===== config.mk =====
export PLATFORM = asap7
export DESIGN_NAME = pump3_sequencer
export DESIGN_NICKNAME = d
export VERILOG_FILES = /design/src/rtl/pump3_sequencer.sv
export SDC_FILE = /design/constraint.sdc
export NUM_CORES = 1
export LEC_CHECK = 0
export ABC_AREA = 0
export BUFFER_PORTS_ARGS = -buffer_cell BUFx2_ASAP7_75t_R
export CAP_MARGIN = 40
export CORE_MARGIN = 1
export CORE_UTILIZATION = 51
export CORNER = WC
export CTS_CLUSTER_DIAMETER = 8
export DETAILED_ROUTE_END_ITERATION = 10
export PLACE_DENSITY = 0.73
export SYNTH_ARGS = -nofsm -noshare
export SYNTH_HDL_FRONTEND = slang
export SYNTH_SLANG_ARGS = --single-unit

===== constraint.sdc =====
# times in ps, capacitances in fF
create_clock -name clk -period 864 [get_ports clk]
set_input_delay 0 -clock clk [delete_from_list [all_inputs] [get_ports clk]]
set_output_delay 0 -clock clk [all_outputs]
set_load 5 [all_outputs]

===== src/rtl/pump3_sequencer.sv =====
// Six-phase peristaltic sequencer for a three-valve pneumatic pump.
// Each phase lasts max(phase_len,1) cycles; runs execute a latched number of strokes.
module pump3_sequencer #(
  parameter int PHASE_W = 16,
  parameter int CNT_W   = 8
) (
  input  logic               clk,
  input  logic               rst,
  input  logic               start,
  input  logic               dir,
  input  logic [CNT_W-1:0]   strokes,
  input  logic [PHASE_W-1:0] phase_len,
  input  logic               abort,
  output logic               pump1,
  output logic               pump2,
  output logic               pump3,
  output logic               busy,
  output logic               done,
  output logic [CNT_W-1:0]   strokes_left
);

  typedef enum logic {IDLE, RUN} state_t;

  localparam logic [PHASE_W-1:0] ONE_P = PHASE_W'(1);
  localparam logic [CNT_W-1:0]   ONE_C = CNT_W'(1);

  state_t             state_q, state_d;
  logic [2:0]         phase_q, phase_d;
  logic [PHASE_W-1:0] timer_q, timer_d;
  logic [PHASE_W-1:0] len_q, len_d;
  logic               dir_q, dir_d;
  logic [CNT_W-1:0]   left_d;
  logic [2:0]         pumps_d;
  logic               busy_d, done_d;

  function automatic logic [2:0] pattern(input logic [2:0] ph, input logic rev);
    logic [2:0] p;
    p = 3'b111;
    if (!rev) begin
      case (ph)
        3'd0: p = 3'b101;
        3'd1: p = 3'b001;
        3'd2: p = 3'b011;
        3'd3: p = 3'b010;
        3'd4: p = 3'b110;
        3'd5: p = 3'b100;
        default: p = 3'b111;
      endcase
    end else begin
      case (ph)
        3'd0: p = 3'b101;
        3'd1: p = 3'b100;
        3'd2: p = 3'b110;
        3'd3: p = 3'b010;
        3'd4: p = 3'b011;
        3'd5: p = 3'b001;
        default: p = 3'b111;
      endcase
    end
    return p;
  endfunction

  always_comb begin
    state_d = state_q;
    phase_d = phase_q;
    timer_d = timer_q;
    len_d   = len_q;
    dir_d   = dir_q;
    left_d  = strokes_left;
    done_d  = 1'b0;
    case (state_q)
      IDLE: begin
        if (start && !abort) begin
          dir_d   = dir;
          len_d   = (phase_len == '0) ? ONE_P : phase_len;
          phase_d = 3'd0;
          timer_d = '0;
          if (strokes == '0) begin
            done_d = 1'b1;
          end else begin
            state_d = RUN;
            left_d  = strokes;
          end
        end
      end
      RUN: begin
        if (abort) begin
          state_d = IDLE;
          phase_d = 3'd0;
          timer_d = '0;
          left_d  = '0;
        end else if (timer_q == len_q - ONE_P) begin
          timer_d = '0;
          if (phase_q == 3'd5) begin
            phase_d = 3'd0;
            if (strokes_left == ONE_C) begin
              state_d = IDLE;
              left_d  = '0;
              done_d  = 1'b1;
            end else begin
              left_d = strokes_left - ONE_C;
            end
          end else begin
            phase_d = phase_q + 3'd1;
          end
        end else begin
          timer_d = timer_q + ONE_P;
        end
      end
      default: state_d = IDLE;
    endcase
    // Outputs are derived from the next state so they register in step with it.
    busy_d  = (state_d == RUN);
    pumps_d = (state_d == RUN) ? pattern(phase_d, dir_d) : 3'b111;
  end

  always_ff @(posedge clk) begin
    if (rst) begin
      state_q      <= IDLE;
      phase_q      <= 3'd0;
      timer_q      <= '0;
      len_q        <= ONE_P;
      dir_q        <= 1'b0;
      strokes_left <= '0;
      pump1        <= 1'b1;
      pump2        <= 1'b1;
      pump3        <= 1'b1;
      busy         <= 1'b0;
      done         <= 1'b0;
    end else begin
      state_q      <= state_d;
      phase_q      <= phase_d;
      timer_q      <= timer_d;
      len_q        <= len_d;
      dir_q        <= dir_d;
      strokes_left <= left_d;
      pump1        <= pumps_d[2];
      pump2        <= pumps_d[1];
      pump3        <= pumps_d[0];
      busy         <= busy_d;
      done         <= done_d;
    end
  end

endmodule


; After elaboration in Yosys (flattened, before gate mapping)
; Index checks and enable logic that the tools add are counted.
[totals]
ff_bits = 49
wordCells = 72
[classes]
n_bitwise = 2
n_addsub = 4
reduce_logical = 8
mux = 36
eq_ne = 12
[ops]
columns = cell, count
row1 = 16-bit two-way mux, 4
row2 = 8-bit two-way mux, 6
row3 = 3-bit case mux with 6 select lines, 2
row4 = 16-bit case mux with 2 select lines, 1
row5 = 16-bit by 1-bit adder with 16-bit output (second input constant), 1
row6 = 16-bit equality test, 1
row7 = 16-bit zero test, 1
row8 = 8-bit case mux with 2 select lines, 1
row9 = 16-bit by 1-bit subtractor with 16-bit output (second input constant), 1
row10 = 3-bit two-way mux, 5
row11 = 1-bit two-way mux, 14
row12 = 3-bit equality test (second input constant), 3
row13 = 8-bit by 1-bit equality test with 1-bit output (second input constant), 1
row14 = 8-bit zero test, 1
row15 = 8-bit by 1-bit subtractor with 8-bit output (second input constant), 1
row16 = 3-bit by 2-bit equality test with 1-bit output (second input constant), 2
row17 = 3-bit by 2-bit inequality test with 1-bit output (second input constant), 2
row18 = 3-bit case mux with 2 select lines, 1
row19 = 2-bit inequality test (second input constant), 2
row20 = 1-bit case mux with 2 select lines, 2
row21 = 4-bit AND reduction, 1
row22 = 3-bit by 1-bit adder with 3-bit output (second input constant), 1
row23 = 3-bit by 1-bit equality test with 1-bit output (second input constant), 1
row24 = 3-bit zero test, 1
row25 = 5 further kinds, 6

; Depth between registers and ports, before layout
[logic_depth]
depth_word = 8
ltp_mapped = 11
ltp_nobuf = 8

; Worst setup path before layout
; OpenSTA, ideal clock, no wires.
[synth_path]
path_kind = reg-to-reg
start = reg len_q[4]
end = reg strokes_left[3]
path_slack_ps = 290.6
period_less_slack_ps = 573.4
setup_time_ps = 7.9
path_stages_with_launch = 10
t_arrival_ps = 565.5
t_required_ps = 856.1
cell_sequence = DFFHQNx1 > AND4x1 > AND5x2 > XNOR2x1 > AND4x2 > AO31x2 > NAND2x2 > AO221x1 > OA211x2 > BUFx6f
[synth_via]
elab_chain_cells = 4
[synth_rtl]
columns = item, line
row1 = from (decl), 30  ; logic [PHASE_W-1:0] len_q, len_d;
row2 = from (signal assigned), 134  ; len_q <= len_d;
row3 = 16-bit by 1-bit subtractor with 16-bit output, 92  ; end else if (timer_q == len_q - ONE_P) begin
row4 = 16-bit equality test, 92
row5 = 3-bit by 2-bit inequality test with 1-bit output (no line), -
row6 = 4-bit AND reduction (no line), -
row7 = to (signal assigned), 136  ; strokes_left <= left_d;
row8 = to (decl), 19  ; output logic [CNT_W-1:0] strokes_left
; Every way passes these cells.
; A chain may end at the register's enable or synchronous reset.

; Final worst setup path
[layout_path]
start = reg len_q[1]
end = reg timer_q[5]
[layout_via]
elab_chain_cells = 5
[layout_rtl]
columns = item, line
row1 = 16-bit by 1-bit subtractor with 16-bit output, 92
row2 = 16-bit equality test, 92
row3 = 16-bit two-way mux, 92
row4 = 16-bit two-way mux, 87  ; if (abort) begin
row5 = 16-bit case mux with 2 select lines, 71  ; case (state_q)
row6 = to (signal assigned), 133  ; timer_q <= timer_d;
row7 = to (decl), 29  ; logic [PHASE_W-1:0] timer_q, timer_d;
; Every way passes these cells.

==> summary.md <==
| Metric | Value |
|---|---|
| Largest net degree at the start of global routing | `36` |
| Sequential Power Share | `roughly 48%` |
| Remaining antenna violation count after routing | `0` |
| Final setup fails | `0` |
| Clock power frac | `26.9%` |
| RePlAce Congestion | `0.561` |
| Measured slew at the worst slew-check pin | `221 ps` |
| Mapped Area | `~46 um^2` |
| Hold slack final | `~3.2 ps` |
| DRT M2 WL | `about 330 um` |
| Worst Path Max Fanout | `9` |
| Hold Buf Count CTS | `44` |
| Post-CTS Setup Inserts | `0` |
| RSZ-0062 raised after global routing | `false` |
| Mapped Nets | `between 300 and 400` |
| Status | `completed` |
| Hold WC Path Type | `input pin to flop` |
| Switching share of power | `approximately 29%` |
| Count of unique library cells instantiated by Yosys | `35` |
| M4 routed WL | `about 60 um` |
| Syn_area_per_cell | `between 0.1 and 0.15 um^2` |
| Clk slew on worst S/H paths | `between 70 and 80 ps` |
| Gate Count Post-Synth | `~360` |
| Worst Slack Setup Final | `212 ps` |
| Synth Register Bits | `49` |
| Placed Area | `47.7 um^2` |
| Leak | `~630 nW` |
| Clk root buf | `BUFx2` |
| Startpoint types | `flop` |
| Row cnt | `34` |
| CP Class | `flop to flop` |
| Switching Power | `roughly 0.036 mW` |
| Pint | `just under 0.09 mW` |
| Dpl ws | `roughly 230 ps` |
| Drt pass-1 iters | `4` |
| Grt ovf | `0` |
| Top routing layer in use | `M5` |
| Die height | `approximately 12 um` |
| Maxcap violations | `0` |
| Drt total wl | `about 900 um` |
| WP data required | `a little over 900 ps` |
| Clk sinks | `between 40 and 50` |
| CTS tree | `built` |
| Leading area contributor after synthesis | `DFFHQNx1` |
| Core area | `roughly 87 um^2` |
| Later-pin clock latency in the skew report | `a little under 90 ps` |
| DR vias/cell | `6.94` |
| # diodes | `0` |
| Io pins | `42` |
| Post-route clock period utilization | `between 70% and 80%` |
| Dpl hpwl | `633 um` |
| Synth top area share | `a little under a third` |
| Ranking of synthesized cells by area | `DFFHQNx1 31%, XNOR2x2 7.3%, OA211x2 6.6%` |
| Syn-to-layout area delta | `12.6%` |
| First-pass GRT wire length | `~1500 um` |
| PD cells | `between 2000 and 2500 nW/um^2` |
| Worst vdd ir | `around 1 mV` |
| CP endpoint kind | `flop` |
| Final min period | `about 650 ps` |
| Maximum clock insertion buffer count | `2` |
| Power Total | `around 0.12 mW` |
| YS warnings | `1` |
| Total track usage | `between 8 and 9%` |
| CTS buffer count | `5` |
| Routed vias | `between 3000 and 4000` |
| Critical Path AT | `716 ps` |
| Worst Skew | `~10 ps` |
| # DRC | `0` |
| Nets | `about 450` |
| DRT iter0 DRCs | `between 100 and 150` |
| Slew margin rel. | `a little under a third` |
| Die ar. | `around 130 um^2` |
| Register area share after synthesis | `a little under a third` |
| DIE WIDTH | `between 10 and 15 um` |
| Setup TNS | `0 ps` |
| H-tree levels | `2` |
| Layout fillers | `about 460` |
| Final Hold Vio Count | `0` |
| Max-slew violations | `0` |
| WL M3 | `between 400 and 500 um` |
| Finished Cell Area | `~52 um^2` |
| Layout cell share with drive strength beyond 1 | `a little under half` |
| Port bufs | `41` |
| Highest Clock Rate | `1.53 GHz` |
| Combinational power share | `around 25%` |
| Routed WL per cell | `1.85 um` |
| PostCTS Resize Cnt | `0` |
| Starting Density | `53.1%` |
| Vias in the first global route | `about 3300` |
[kinds of logic (layout without fill, tap and decap cells)]
group	Yosys count	in the layout	share of synthesized area (%)
XOR/XNOR	34	34	11.9
AO/OA/AOI/OAI	75	75	18.8
AND/OR/NAND/NOR	132	132	27.7
buffers and inverters	71	127	10.6
flip-flops	49	49	31.0
[placed cells by master, fill, tap and decap left out, drive strengths merged, types with 3 or more instances in the layout]
cell type	netlist	layout
AND2	10	10
AND3	30	30
AND4	14	14
AND5	6	6
AO21	16	16
AO221	7	7
AOI21	4	4
BUF	39	94
DFFHQN	49	49
INV	32	33
NAND2	25	25
NAND3	3	3
NOR2	8	8
OA21	11	11
OA211	26	26
OAI21	6	6
OR2	8	8
OR3	15	15
OR4	6	6
OR5	6	6
XNOR2	22	22
XOR2	12	12
[power groups by stage]
stage | combinational (mW) | clock [mW] | sequential [mW]
after floorplan | 0.0278 | 0 | 0.0601
after global placement | 0.0282 | 0 | 0.0615
after detailed placement | 0.0285 | 0 | 0.0615
after CTS | 0.0312 | 0.0338 | 0.0594
after global routing | 0.0329 | 0.0350 | 0.0597
final | 0.0314 | 0.0335 | 0.0594
[final timing paths]
check / startpoint / to / slack (ps) / depth (start not counted)
worst min register to register: timer_q[8] / timer_q[8] / 106 / 2
worst min-delay path: phase_len[14] / len_q[14] / 3 / 4
worst max-delay path: len_q[1] / timer_q[5] / 212 / 8
worst max register to register: len_q[1] / timer_q[5] / 212 / 8
[area by class of cell]
class                           instances  area (um^2)  area share [%]
Tap cell                               68         1.98            3.82
Timing Repair Buffer                   87         6.34            12.2
Multi-Input combinational cell        241         26.9            51.8
Inverter                               32         1.40            2.70
Clock buffer                            7        0.919            1.77
Clock inverter                          1       0.0729           0.140
Sequential cell                        49         14.3            27.5
[flip-flops by register name (all words and copies together), names as in the netlist]
| name | flops |
|---|---|
| pump1 | 1 |
| phase_q | 3 |
| state_q | 1 |
| len_q | 16 |
| dir_q | 1 |
| timer_q | 16 |
| pump3 | 1 |
| strokes_left | 8 |
| done | 1 |
| pump2 | 1 |
[metrics by stage]
stage / utilization (%) / std cells
6_report: 59.8 / 485
4_1_cts: 59.8 / 485
2_1_floorplan: - / 361
5_1_grt: 59.8 / 485
3_3_place_gp: 55.0 / 433
3_5_place_dp: 55.0 / 433
[per-layer routing]
| metal | vias up | track usage [%] |
|---|---|---|
| M1 | 1365 | - |
| M2 | 1806 | 18.1 |
| M3 | 156 | 18.2 |
| M4 | 39 | 1.94 |
| M5 | 0 | 2.50 |
| M6 | 0 | 0 |
| M7 | - | 0 |
[Yosys cell counts (all sizes together)]
cell type / count
AND2: 10
AND3: 30
AND4: 14
AND5: 6
AO21: 16
AO22: 1
AO221: 7
AO31: 1
AOI21: 4
AOI211: 1
BUF: 39
DFFHQN: 49
INV: 32
NAND2: 25
NAND3: 3
NOR2: 8
NOR3: 1
OA21: 11
OA211: 26
OA221: 1
OAI21: 6
OAI22: 1
OR2: 8
OR3: 15
OR4: 6
OR5: 6
XNOR2: 22
XOR2: 12
[critical path, stage by stage, from the launching register on]
cell and delay (ps):
DFFHQNx1 136, AND4x1 106, XNOR2x2 73, OA211x2 53
AND4x1 49, AO31x2 55, NAND2x2 46, AND2x2 61
AND3x1 45
(Power assumes the default switching activity.)
